--- config.mk ---
export PLATFORM = ihp-sg13g2
export DESIGN_NAME = cam_fifo_arbiter
export DESIGN_NICKNAME = d
export VERILOG_FILES = /design/src/rtl/cam_pkg.sv /design/src/rtl/cam_skid_buf.sv /design/src/rtl/cam_fifo_arbiter.sv
export SDC_FILE = /design/constraint.sdc
export NUM_CORES = 1
export LEC_CHECK = 0
export ABC_AREA = 0
export ABC_CLOCK_PERIOD_IN_PS = 4000
export BUFFER_PORTS_ARGS = -buffer_cell sg13g2_buf_2
export CAP_MARGIN = 5
export CORE_ASPECT_RATIO = 1.2
export CORE_UTILIZATION = 42
export CTS_CLUSTER_SIZE = 5
export DETAILED_ROUTE_END_ITERATION = 8
export PLACE_DENSITY_LB_ADDON = 0.08
export SYNTH_ARGS = -nofsm -noshare
export SYNTH_HDL_FRONTEND = slang
export SYNTH_SLANG_ARGS = --single-unit
--- constraint.sdc ---
create_clock -name clk -period 4 [get_ports clk]
set_clock_uncertainty 0.2 [all_clocks]
set_input_delay 0.4 -clock clk [delete_from_list [all_inputs] [get_ports clk]]
set_output_delay 0.4 -clock clk [all_outputs]
set_load 0.03 [all_outputs]
--- src/rtl/cam_pkg.sv ---
// Shared types and helpers for the camera FIFO readout arbiter.
// Latency: n/a (declarations only).
// Backpressure: n/a.
package cam_pkg;

  localparam int NCAM   = 4;
  localparam int CW     = 2;
  localparam int DATA_W = 32;

  typedef enum logic {
    ST_IDLE  = 1'b0,
    ST_BURST = 1'b1
  } state_t;

  // Result of a rotating-priority search.
  typedef struct packed {
    logic          found;
    logic [CW-1:0] idx;
  } pick_t;

  // One buffered output word with its source camera.
  typedef struct packed {
    logic [CW-1:0]     cam;
    logic [DATA_W-1:0] data;
  } word_t;

  // First set bit of req at or after ptr, wrapping modulo NCAM.
  // Walks the offsets backwards so the smallest offset is written last and wins.
  function automatic pick_t rr_pick(input logic [NCAM-1:0] req, input logic [CW-1:0] ptr);
    pick_t         res;
    logic [CW-1:0] j;
    res = '0;
    for (int i = NCAM - 1; i >= 0; i--) begin
      j = ptr + CW'(i);
      if (req[j]) begin
        res.found = 1'b1;
        res.idx   = j;
      end
    end
    return res;
  endfunction

endpackage

--- src/rtl/cam_skid_buf.sv ---
// 2-entry FIFO-ordered buffer for {camera tag, word} returning from the FIFO read port.
// Latency: 0 cycles when empty (push flows straight to the output), else FIFO order.
// Backpressure: holds words while out_ready is low; caller must never push into a full buffer.
module cam_skid_buf
  import cam_pkg::*;
(
  input  logic              clk,
  input  logic              reset,
  input  logic              push,
  input  logic [CW-1:0]     push_cam,
  input  logic [DATA_W-1:0] push_data,
  output logic              out_valid,
  input  logic              out_ready,
  output logic [DATA_W-1:0] out_data,
  output logic [CW-1:0]     out_cam,
  output logic [1:0]        occ
);

  word_t      ent0;
  word_t      ent1;
  word_t      in_word;
  word_t      head;
  logic [1:0] cnt;
  logic [1:0] cnt_after_pop;
  logic       mem_pop;
  logic       store;

  // Head selection, flow-through when empty, and push/pop bookkeeping.
  always_comb begin
    in_word       = '{cam: push_cam, data: push_data};
    mem_pop       = (cnt != 2'd0) && out_ready;
    store         = push && !((cnt == 2'd0) && out_ready);
    cnt_after_pop = cnt - {1'b0, mem_pop};
    out_valid     = (cnt != 2'd0) || push;
    head          = '0;
    if (cnt != 2'd0) begin
      head = ent0;
    end else if (push) begin
      head = in_word;
    end
    out_data = head.data;
    out_cam  = head.cam;
    occ      = cnt;
  end

  // Storage: shift on pop, then write the incoming word behind the remaining entries.
  always_ff @(posedge clk) begin
    if (reset) begin
      cnt  <= 2'd0;
      ent0 <= '0;
      ent1 <= '0;
    end else begin
      if (mem_pop) begin
        ent0 <= ent1;
      end
      if (store) begin
        if (cnt_after_pop == 2'd0) begin
          ent0 <= in_word;
        end else begin
          ent1 <= in_word;
        end
      end
      cnt <= cnt_after_pop + {1'b0, store};
    end
  end

endmodule

--- src/rtl/cam_fifo_arbiter.sv ---
// Bursts words out of four camera FIFOs onto one tagged valid/ready stream, almost-full first, else round-robin.
// Latency: FIFO non-empty in IDLE at t -> cam_rden at t+1 -> out_valid at t+2; 1 idle cycle between bursts.
// Backpressure: reads stop whenever buffered plus in-flight words would exceed two; nothing is dropped.
module cam_fifo_arbiter
  import cam_pkg::*;
#(
  parameter int BURST_LEN = 16
) (
  input  logic                   clk,
  input  logic                   reset,
  input  logic                   enable,
  input  logic [NCAM-1:0]        cam_empty,
  input  logic [NCAM-1:0]        cam_afull,
  output logic [NCAM-1:0]        cam_rden,
  input  logic [NCAM*DATA_W-1:0] cam_data,
  output logic                   out_valid,
  input  logic                   out_ready,
  output logic [DATA_W-1:0]      out_data,
  output logic [CW-1:0]          out_cam,
  output logic                   busy,
  output logic                   tp_state
);

  localparam logic [7:0] BURST_MAX = 8'(BURST_LEN);

  state_t            state;
  state_t            state_nxt;
  logic [CW-1:0]     grant;
  logic [CW-1:0]     rr_ptr;
  logic [7:0]        count;
  logic              inflight;
  logic [CW-1:0]     tag;
  logic [1:0]        occ;
  logic              rd_en;
  logic              pop;
  logic              slot_ok;
  logic              under_limit;
  logic              last_word;
  logic [NCAM-1:0]   nonempty;
  pick_t             pick_af;
  pick_t             pick_ne;
  pick_t             pick;
  logic [DATA_W-1:0] cam_words [NCAM];

  // Candidate selection: almost-full and non-empty cameras beat plain non-empty ones.
  always_comb begin
    nonempty    = ~cam_empty;
    pick_af     = rr_pick(cam_afull & nonempty, rr_ptr);
    pick_ne     = rr_pick(nonempty, rr_ptr);
    pick        = pick_af.found ? pick_af : pick_ne;
    pop         = out_valid && out_ready;
    slot_ok     = ({1'b0, occ} + {2'b0, inflight}) < (3'd2 + {2'b0, pop});
    under_limit = count < BURST_MAX;
    last_word   = count == (BURST_MAX - 8'd1);
    for (int i = 0; i < NCAM; i++) begin
      cam_words[i] = cam_data[i*DATA_W +: DATA_W];
    end
  end

  // Next state and read strobe.
  always_comb begin
    state_nxt = state;
    rd_en     = 1'b0;
    cam_rden  = '0;
    case (state)
      ST_IDLE: begin
        if (enable && pick_ne.found) begin
          state_nxt = ST_BURST;
        end
      end
      ST_BURST: begin
        rd_en = !reset && !cam_empty[grant] && under_limit && slot_ok;
        if (rd_en) begin
          cam_rden[grant] = 1'b1;
        end
        if (!under_limit || (rd_en && last_word) || (cam_empty[grant] && !rd_en)) begin
          state_nxt = ST_IDLE;
        end
      end
      default: state_nxt = ST_IDLE;
    endcase
  end

  // State register.
  always_ff @(posedge clk) begin
    if (reset) begin
      state <= ST_IDLE;
    end else begin
      state <= state_nxt;
    end
  end

  // Grant, pointer, burst count and in-flight read tracking.
  always_ff @(posedge clk) begin
    if (reset) begin
      grant    <= '0;
      rr_ptr   <= '0;
      count    <= 8'd0;
      inflight <= 1'b0;
      tag      <= '0;
    end else begin
      if (state == ST_IDLE && state_nxt == ST_BURST) begin
        grant  <= pick.idx;
        rr_ptr <= pick.idx + CW'(1);
        count  <= 8'd0;
      end else if (rd_en) begin
        count <= count + 8'd1;
      end
      inflight <= rd_en;
      if (rd_en) begin
        tag <= grant;
      end
    end
  end

  cam_skid_buf u_skid (
    .clk       (clk),
    .reset     (reset),
    .push      (inflight),
    .push_cam  (tag),
    .push_data (cam_words[tag]),
    .out_valid (out_valid),
    .out_ready (out_ready),
    .out_data  (out_data),
    .out_cam   (out_cam),
    .occ       (occ)
  );

  assign busy     = (state == ST_BURST) || inflight || (occ != 2'd0);
  assign tp_state = (state == ST_BURST);

endmodule

Word-level counts from Yosys, hierarchy flattened

Cells that the tools add are included.

Memories: 0
Word-level logic and storage cells: 105
Register bits after elaboration: 86
Memory bits (writable): 0
Output and inout port bits: 41
Bits in latches: 0
ROM bits: 0

Multiplexer cells: 43
Div/mod/pow operators: 0
$lt $le $gt $ge: 9
$add $sub $neg: 9
Reduce and logical (&&, ||, !) cells: 27
Multipliers: 0
Bitwise gates (word level): 5
Equality and inequality tests: 1
Shifts and indexed selects: 0

Operator list:

| cell                  | count |
|---|---|
| $mux W34              | 5 |
| $bmux W32 S2          | 1 |
| $mux W32              | 2 |
| $mux W3               | 8 |
| $bmux W1 S2           | 9 |
| $lt A2 B3 Y1 const B  | 5 |
| $mux W1               | 13 |
| $logic_and A1 B1 Y1   | 12 |
| $add A8 B1 Y8 const B | 1 |
| $eq A8 B4 Y1 const B  | 1 |
| $lt A8 B5 Y1 const B  | 1 |
| $mux W4               | 2 |
| $logic_not A1 Y1      | 5 |
| $logic_or A1 B1 Y1    | 5 |
| $add A2 B1 Y2 const B | 2 |
| $add A2 B2 Y2 const B | 2 |
| $and A4 B4 Y4         | 1 |
| $logic_not A2 Y1      | 2 |
| $not A4 Y4            | 1 |
| $add A2 B1 Y3         | 1 |
| $add A2 B1 Y3 const A | 1 |
| $ge A3 B3 Y1 const B  | 1 |
| $lt A3 B3 Y1          | 1 |
| $not A2 Y3            | 1 |
| other kinds (10)      | 11 |

Longest topological paths before layout

Gate-level depths: netlist of the first run.

Depth after elaboration: 13
Gate-level depth with buffers: 9

Modules after synthesis

Synthesis of the first run repeated with hierarchy kept, for this count alone.

Cells, all modules: 633
Area, all modules: 9990.0 µm²

By module, submodules not included:

| module           | cells an instance | area each (µm²) | times used | seq. area each (µm²) |
|---|---|---|---|---|
| cam_skid_buf     | 473               | 6885.6          | 1          | 3429.2 |
| cam_fifo_arbiter | 160               | 3104.4          | 1          | 783.8 |

Least setup slack after synthesis of the first run

OpenSTA, ideal clock, no wires.

Path type: input -> output
Start: input cam_empty[3]
End: output cam_rden[0]
Cell stages on the path: 6
Path buffers: 1
Slack: 2.019 ns
Arrival time: 1.381 ns
Cell sequence: buf_8 -> mux4_1 -> nand2b_2 -> nor3_2 -> inv_1 -> nor3_1

Cells in the longest elaborated chain, start to end: 8

RTL lines:

| what                             | RTL line               | source |
|---|---|---|
| from (decl)                      | cam_fifo_arbiter.sv:12 | `input logic [NCAM-1:0] cam_empty,` |
| $bmux W1 S2                      | cam_fifo_arbiter.sv:72 | `rd_en = !reset && !cam_empty[grant] && under_limit && slot_ok;` |
| $mux W1 (implied by the code)    | cam_fifo_arbiter.sv:72 |  |
| $logic_not A1 Y1                 | cam_fifo_arbiter.sv:72 |  |
| $logic_and A1 B1 Y1 (3 in a row) | cam_fifo_arbiter.sv:72 |  |
| $mux W4                          | cam_fifo_arbiter.sv:73 | `if (rd_en) begin` |
| $mux W4                          | cam_fifo_arbiter.sv:65 | `case (state)` |
| to (decl)                        | cam_fifo_arbiter.sv:14 | `output logic [NCAM-1:0] cam_rden,` |

No other way between the ends. The select of a mux whose other input is x is not followed.

Final worst setup path of the first run

Start: register tag[0]
End: output out_data[23]

Cells in the longest elaborated chain, start to end: 6

RTL lines:

| what                                        | RTL line                | source |
|---|---|---|
| from (decl)                                 | cam_fifo_arbiter.sv:32  | `logic [CW-1:0] tag;` |
| from (signal assigned)                      | cam_fifo_arbiter.sv:111 | `tag <= grant;` |
| $not A2 Y3 (implied by the code)            | cam_fifo_arbiter.sv:121 | `.push_data (cam_words[tag]),` |
| $bmux W32 S2                                | cam_fifo_arbiter.sv:121 |  |
| $mux W32 (implied by the code) (2 in a row) | cam_fifo_arbiter.sv:121 |  |
| $mux W34                                    | cam_skid_buf.sv:38      | `end else if (push) begin` |
| $mux W34                                    | cam_skid_buf.sv:36      | `if (cnt != 2'd0) begin` |
| to (decl)                                   | cam_fifo_arbiter.sv:18  | `output logic [DATA_W-1:0] out_data,` |

No other way between the ends. The select of a mux whose other input is x is not followed.

==> results of run 1 <==
flip-flops by register name, summed over array words and instances, names as in the netlist:
| register | cells |
|---|---|
| u_skid.ent1 | 34 |
| tag | 2 |
| u_skid.occ | 2 |
| u_skid.ent0 | 34 |
| grant | 2 |
| tp_state | 1 |
| rr_ptr | 2 |
| inflight | 1 |
| count | 8 |
synth_stat cells:
library cell,instances
a22oi_1,34
nand3_1,6
nand2_1,84
nor3_1,40
xor2_1,4
buf_8,6
dfrbpq_1,86
xnor2_1,3
nor4_1,1
nand2b_2,1
buf_2,9
a221oi_1,3
tiehi,1
nand3b_1,1
inv_1,40
buf_4,1
nand2b_1,7
nor2_1,80
a21oi_1,43
nor3_2,1
or3_2,1
inv_2,1
nand4_1,4
or2_1,4
and2_1,9
and3_1,2
mux4_1,33
nor2b_1,4
buf_1,38
o21ai_1,12
a21o_1,2
mux2_1,34
metrics by stage:
step	std cells	total power [W]	util	setup slack [ps]	hold slack, ps
6_report	885	0.00229	0.564	1400	71.5
3_5_place_dp	858	0.00142	0.528	1670	67.9
2_1_floorplan	680	0.00134	-	2020	54.1
5_1_grt	885	0.00236	0.564	1250	82.2
3_3_place_gp	858	0.00141	0.528	1760	66.9
4_1_cts	885	0.00231	0.564	1340	75.7
layout by cell type, fill, tap and decap left out, drive strengths merged:
cell type / synthesis / routed
nand4: 4 / 4
or3: 1 / 1
nand3: 6 / 6
nand2b: 8 / 8
nor2b: 4 / 4
nor3: 41 / 41
tiehi: 1 / 86
nand2: 84 / 84
buf: 54 / 249
nand3b: 1 / 1
nor4: 1 / 1
mux2: 34 / 34
nor2: 80 / 80
and3: 2 / 2
dfrbpq: 86 / 86
mux4: 33 / 33
or2: 4 / 4
inv: 41 / 51
xor2: 4 / 4
a21oi: 43 / 43
a221oi: 3 / 3
o21ai: 12 / 12
xnor2: 3 / 3
a22oi: 34 / 34
and2: 9 / 9
a21o: 2 / 2
cell type report:
cell class | count | area share
timing repair buffer | 232 | 0.158
inverter | 41 | 0.0176
clock inverter | 10 | 0.00427
sequential | 86 | 0.330
tie | 86 | 0.0489
multi-input combinational | 413 | 0.382
clock buffer | 17 | 0.0587
logic make-up after synthesis:
logic type | share of synthesized area
XOR/XNOR | 0.0103
multiplexers | 0.191
flip-flops | 0.428
AO/OA/AOI/OAI | 0.0953
other | 0.000738
buffers and inverters | 0.0751
AND/OR/NAND/NOR | 0.200
path summary, 6_finish.rpt:
| path | to | slack [ps] | cells after the start |
|---|---|---|---|
| worst min-delay path | count[6] | 70 | 1 |
| worst max register to register | u_skid.ent0[13] | 2090 | 5 |
| worst min register to register | count[6] | 70 | 1 |
| worst max-delay path | out_data[23] | 1400 | 6 |
power by group through the flow:
| stage | logic (W) | registers (W) | clock network (W) |
|---|---|---|---|
| after floorplan | 0.000132 | 0.00121 | 0 |
| after global placement | 0.000201 | 0.00121 | 0 |
| after detailed placement | 0.000206 | 0.00121 | 0 |
| after CTS | 0.000207 | 0.00120 | 0.000900 |
| after global routing | 0.000227 | 0.00120 | 0.000931 |
| final | 0.000207 | 0.00120 | 0.000881 |
routing by layer:
metal,vias to the layer above,global-route usage,routed length (µm)
Metal2,2158,0.226,12500
Metal3,78,0.137,10200
Metal4,2,0.00177,616
Metal5,-,0,3
Metal1,2642,-,-
critical path, cell delays in order (launching register included):
cell and delay, ps:
dfrbpq_1 400, buf_2 310, buf_1 370, mux4_1 350, a22oi_1 110, inv_1 50, buf_2 110
==> run metrics, run 1 <==
layout cell share with drive strength beyond 1 0.228; worst setup path start tag[0]; DPL Wire Length 18800 µm; RSZ-0062 raised after global routing no; synthesized area per cell 16.5 µm²; area of the multi-input gates 4880 µm²; Ys Warns 1; max-fanout violation count 1; DR WL/cell 26.3 µm; final global-route overflow total 0; Seq. cell area 4210 µm²; P_int 0.00189 W; register area share after synthesis 0.428; tap cells 0; CTS tree built; vias in the first global route 5162; Gate power share 0.090; f_max 0.384 GHz; Die H 203 µm; arrival time worst endpoint 2000 ps; detailed-route via count 4880; switching part of the total 0.173; Clock Latency Late Sink 290 ps; Routed Antenna Nets 0; area share of the largest cell type after synthesis 0.428; pwr dens 180 nW/µm²; Reg-to-Reg Start tag[0]; global-route wire length before repair 35900 µm; Critical Path Source Type flip-flop; synthesized area 9840 µm²; Initial Utilization 0.435; Max H-tree Level 4; Non-Filler Cell Area, Final 12800 µm²; Yosys top cell by area dfrbpq_1; gpl congestion 0.588; worst hold path class flip-flop to flip-flop; # DRC 0; Ports 181; Worst-Margin Slew 406 ps; total wire length 23300 µm; min Tclk post-route 2600 ps; Die Span X 175 µm; largest net degree at the start of global routing 17; number of synthesized register bits 86; maximum vdd drop 9.46 mV; final setup violation count 0; core area 22600 µm²; FILL cells 1281; Psw 0.000396 W; max-cap viol count 0; root buf cell buf_8; distinct cell type count after synthesis 32; period utilisation layout 0.651; Avg Vias per Cell 5.51; failing checks fanout limit; LEAKAGE 682 nW; Setup crit end kind primary output; Slew headroom 0.838; Clock Sinks 86; final slew viol count 0; Ant. Diodes 0; port bufs 180; drt initial violations 171; Setup CP Type flip-flop to primary output; Seq pwr share 0.525; status complete, but fails checks; Hold Fails Final Rpt 0; Placed Instance Area 12000 µm²; die area 35400 µm²; hold path startpoint count[6]; area grow syn2layout 29.7%; top post-synthesis cells by area dfrbpq_1 (43%), mux4_1 (13%), mux2_1 (6.3%), nand2_1 (6.2%), nor2_1 (5.9%); clock tree buffer depth 2; post-synthesis cell count 595; clock share of power 0.385; # resized after CTS 0; total track usage 0.0887; setup TNS 0 ps; TritonCTS buffer count 17; CTS clock-pin slew for the worst setup and hold paths 30 ps; hold_buf cts 0; postcts setup bufs 0; final net count 1017; crit-path max FO 8; antenna violations before repair 0; Worst EP required 3400 ps; Initial DRT Pass Iterations 4; row count 43
Power figures use the tool's default switching activity.
==> run 2, diff against run 1 <==
- ABC_CLOCK_PERIOD_IN_PS: 4000 -> 2400
- clock period: 4 -> 2.4 ns (I/O delays scaled with it)
==> run 2 against run 1 <==
The run still ends with fanout limit unresolved; first-iteration DRC count up 49%; sequential share of layout area down 0.30 points; hold slack worse by 4.1 ps; critical path type unchanged; largest power group unchanged.
==> run metrics, run 2 (synthesis results as in run 1) <==
LEAKAGE 678 nW; TritonCTS buffer count 17; status complete, but fails checks; worst setup path start tag[0]; # DRC 0; Initial DRT Pass Iterations 4; final global-route overflow total 0; Placed Instance Area 12000 µm²; core area 22600 µm²; Initial Utilization 0.435; tap cells 0; final slew viol count 0; detailed-route via count 5009; DR WL Metal4 304 µm; P_int 0.00316 W; worst r2r dst u_skid.ent1[30]; Routed Antenna Nets 0; Top Registers u_skid.ent0: 34 flops, u_skid.ent1: 34 flops, count: 8 flops; Cell Chain, Critical Path buf_2, buf_2, mux4_1, a22oi_1, inv_1, buf_2; Clock Latency Late Sink 300 ps; max-fanout violation count 1; layout cell share with drive strength beyond 1 0.230; commonest non-fill, non-tap cell in the layout buf_2; Reg-to-Reg Start u_skid.occ[0]; Critical Path Source Type flip-flop; die area 35400 µm²; global-route wire length before repair 36600 µm; CTS tree built; clock share of power 0.385; critical path's top delay family buffers and inverters; Ports 181; Gate power share 0.092; Slew headroom 0.806; Hold Fails Final Rpt 0; drt initial violations 255; root buf cell buf_8; period utilisation layout 0.877; largest net degree at the start of global routing 17; Avg Vias per Cell 5.60; area grow syn2layout 30.9%; crit-path max FO 8; total track usage 0.0899; CTS clock-pin slew for the worst setup and hold paths 30 ps; Setup crit end kind primary output; gpl congestion 0.592; f_max 0.475 GHz; pwr dens 298 nW/µm²; postcts setup bufs 0; switching part of the total 0.175; port bufs 180; max-cap viol count 0; Die H 203 µm; min Tclk post-route 2100 ps; Seq pwr share 0.523; Routed Metal3 length 10600 µm; Non-Filler Cell Area, Final 12900 µm²; cell depth of the worst setup path 6; arrival time worst endpoint 1660 ps; slowest CP cell dfrbpq_1; antenna violations before repair 0; r2r setup slk 690 ps; clock tree buffer depth 2; Die Span X 175 µm; Psw 0.000670 W; final setup violation count 0; Setup CP Type flip-flop to primary output; setup TNS 0 ps; Clock Sinks 86; maximum vdd drop 8.51 mV; DPL Wire Length 19400 µm; commonest cells after routing, fill and taps aside buf_2 (182), dfrbpq_1 (86), tiehi (86), nand2_1 (84), nor2_1 (80); RSZ-0062 raised after global routing no; vias in the first global route 5285; CP Buf/Inv Count 4; Max H-tree Level 4; failing checks fanout limit; final net count 1026; cells on worst reg2reg path 6; hold_buf cts 2; row count 43; DR WL/cell 26.6 µm; CP dominant cell by count buf_2; Metal2 wire length 12900 µm; worst hold path class input port to flip-flop; CP endpoint out_data[29]; Worst EP required 1960 ps; crit-path max cell delay 340 ps; # resized after CTS 0; Worst-Margin Slew 487 ps; Ant. Diodes 0; total wire length 23800 µm
run 2: cell count changes in the layout (fill, tap and decap cells not counted):
cell           before  now
buf_2             181  182
dlygate4sd3_1       0    2
buf_1              51   54
buf_8               1    2
buf_4               0    2
run 2: power groups by stage:
stage	clock, W	sequential, W	combinational [W]
6_report	0.00147	0.00200	0.000352
5_1_grt	0.00155	0.00201	0.000386
4_1_cts	0.00149	0.00200	0.000351
3_5_place_dp	0	0.00202	0.000348
3_3_place_gp	0	0.00202	0.000340
2_1_floorplan	0	0.00201	0.000219
run 2: worst min path at each step:
stage	start	to	depth (start not counted)
after global routing	enable	tp_state	4
after global placement	count[6]	count[6]	1
after detailed placement	count[7]	count[7]	1
after CTS	enable	tp_state	4
final	enable	tp_state	4
after floorplan	count[6]	count[6]	1
run 2: worst min-delay path: cells and delay by family:
family | cells | cell delay (ps)
compound gates | 1 | 70
buf+inv | 1 | 50
simple gates | 2 | 160
run 2: layout make-up:
cell class,instances,area (µm²)
repair buffers,241,2130
clock inverters,10,54.4
clock buffers,17,749
flip-flops and latches,86,4210
tie cells,86,624
fillers,1285,9750
multi-input cells,413,4880
inverters,41,225
run 2: layer usage:
layer / part of all wire / vias to the layer above / GRT usage
Metal5: 0 / - / 0
Metal2: 0.54 / 2274 / 0.230
Metal4: 0.013 / 0 / 0.000760
Metal3: 0.44 / 78 / 0.139
Metal1: - / 2657 / -
run 2: stage by stage:
step	hold WS [ps]	total power, W	instances	util	worst slack, ps
4_1_cts	44.9	0.00385	894	0.569	291
2_1_floorplan	54.1	0.00223	680	-	739
3_5_place_dp	68.5	0.00237	865	0.532	619
6_report	67.4	0.00383	894	0.569	295
5_1_grt	71.7	0.00394	894	0.569	187
3_3_place_gp	66.0	0.00236	865	0.532	658
==> run 3, diff against run 2 <==
- ABC_AREA: 0 -> unset
- CORE_UTILIZATION: 42 -> 54
- SLEW_MARGIN: unset -> 10
==> run 3 against run 2 <==
The flow still finishes with violations (fanout limit); combinational power shrank 1%; register-to-register slack is essentially flat; power shrank 0.37%; critical endpoint is now out_data[1]; highest routed layer unchanged.
==> run metrics, run 3 (synthesis results as in run 1) <==
vias in the first global route 5210; failing checks fanout limit; port bufs 180; crit-path max FO 8; DPL Wire Length 18600 µm; tap cells 0; largest net degree at the start of global routing 17; arrival time worst endpoint 1740 ps; detailed-route via count 5050; Die H 183 µm; LEAKAGE 380 nW; clock tree buffer depth 2; RSZ-0062 raised after global routing no; share of the core filled with cells 0.727; Avg Vias per Cell 5.66; Seq. cell area 4210 µm²; final global-route overflow total 0; final setup violation count 0; Worst EP required 1960 ps; maximum vdd drop 7.30 mV; CTS clock-pin slew for the worst setup and hold paths 30 ps; Ports 181; setup TNS 0 ps; gpl congestion 0.566; Routed Antenna Nets 0; Routed Metal3 length 9530 µm; Metal2 wire length 12600 µm; pwr dens 297 nW/µm²; postcts setup bufs 0; Top Registers u_skid.ent0: 34 flops, u_skid.ent1: 34 flops, count: 8 flops; Ant. Diodes 0; root buf cell buf_8; Setup crit end kind primary output; pre-CTS setup slack 526 ps; Clock Latency Late Sink 300 ps; total wire length 22700 µm; final slew viol count 0; Worst-Margin Slew 434 ps; antenna violations before repair 0; drt initial violations 284; DR WL/cell 25.4 µm; Hold Fails Final Rpt 0; Critical Path Source Type flip-flop; area of the multi-input gates 4880 µm²; Final WS setup 219 ps; min Tclk post-route 2180 ps; Max H-tree Level 4; max-cap viol count 0; Initial Utilization 0.557; Clock Sinks 86; # resized after CTS 0; # DRC 0; commonest cells after routing, fill and taps aside buf_2 (184), dfrbpq_1 (86), tiehi (86), nand2_1 (84), nor2_1 (80); Setup CP Type flip-flop to primary output; worst hold path class input port to flip-flop; Slew headroom 0.827; total track usage 0.105; area grow syn2layout 30.5%; final net count 1025; f_max 0.459 GHz; core area 17700 µm²; global-route wire length before repair 34800 µm; commonest non-fill, non-tap cell in the layout buf_2; DR WL Metal4 606 µm; total power 0.00382 W; Initial DRT Pass Iterations 4; TritonCTS buffer count 17; period utilisation layout 0.909; max-fanout violation count 1; die area 28900 µm²; CTS tree built; status complete, but fails checks; FILL cells 831; layout cell share with drive strength beyond 1 0.231; row count 38; Die Span X 158 µm
-- run 3: final cells by class --
| cell class | instances | area share |
|---|---|---|
| clock buffer | 17 | 0.0584 |
| clock inverter | 10 | 0.00424 |
| inverter | 41 | 0.0175 |
| multi-input combinational | 413 | 0.380 |
| sequential | 86 | 0.328 |
| tie | 86 | 0.0486 |
| timing repair buffer | 240 | 0.163 |
-- run 3: timing repair --
| action | in CTS | in global routing |
|---|---|---|
| hold buffers | 1 | 0 |
| endpoints found under the setup margin | 0 | 0 |
| hold endpoints to repair | 1 | 0 |
-- run 3: metal layers --
metal   vias to the layer above  track usage  part of all wire
Metal5                        -            0                 0
Metal4                        0      0.00213             0.027
Metal3                      101        0.155              0.42
Metal2                     2300        0.272              0.55
Metal1                     2649            -                 -
-- run 3: worst max-delay path, stage by stage, from the launching register on --
cell and delay (ps):
dfrbpq_1 240, buf_1 180, inv_1 90, nor2_1 320, buf_2 220, buf_2 150
a22oi_1 80, inv_1 40, buf_2 120
-- run 3: per-stage QoR --
step | cells | cell area [µm²] | hold WS (ps)
after global placement | 865 | 12000 | 64.7
after floorplan | 680 | 10500 | 54.1
final | 893 | 12800 | 12.0
after CTS | 893 | 12800 | 2.23
after global routing | 893 | 12800 | 16.0
after detailed placement | 865 | 12000 | 65.7
-- run 3: final timing paths --
path	startpoint	endpoint	slack, ps	cells past startpoint
worst max-delay path	inflight	out_data[1]	220	8
worst min-delay path	reset	grant[0]	10	4
worst max register to register	u_skid.occ[0]	u_skid.ent0[12]	690	7
worst min register to register	count[5]	count[5]	70	1
-- run 3: where the power goes --
group | internal, W | total [W] | switching (W)
Sequential | 0.00198 | 0.00200 | 0.0000200
Clock | 0.00101 | 0.00146 | 0.000455
Combinational | 0.000166 | 0.000348 | 0.000183
Total | 0.00316 | 0.00382 | 0.000657
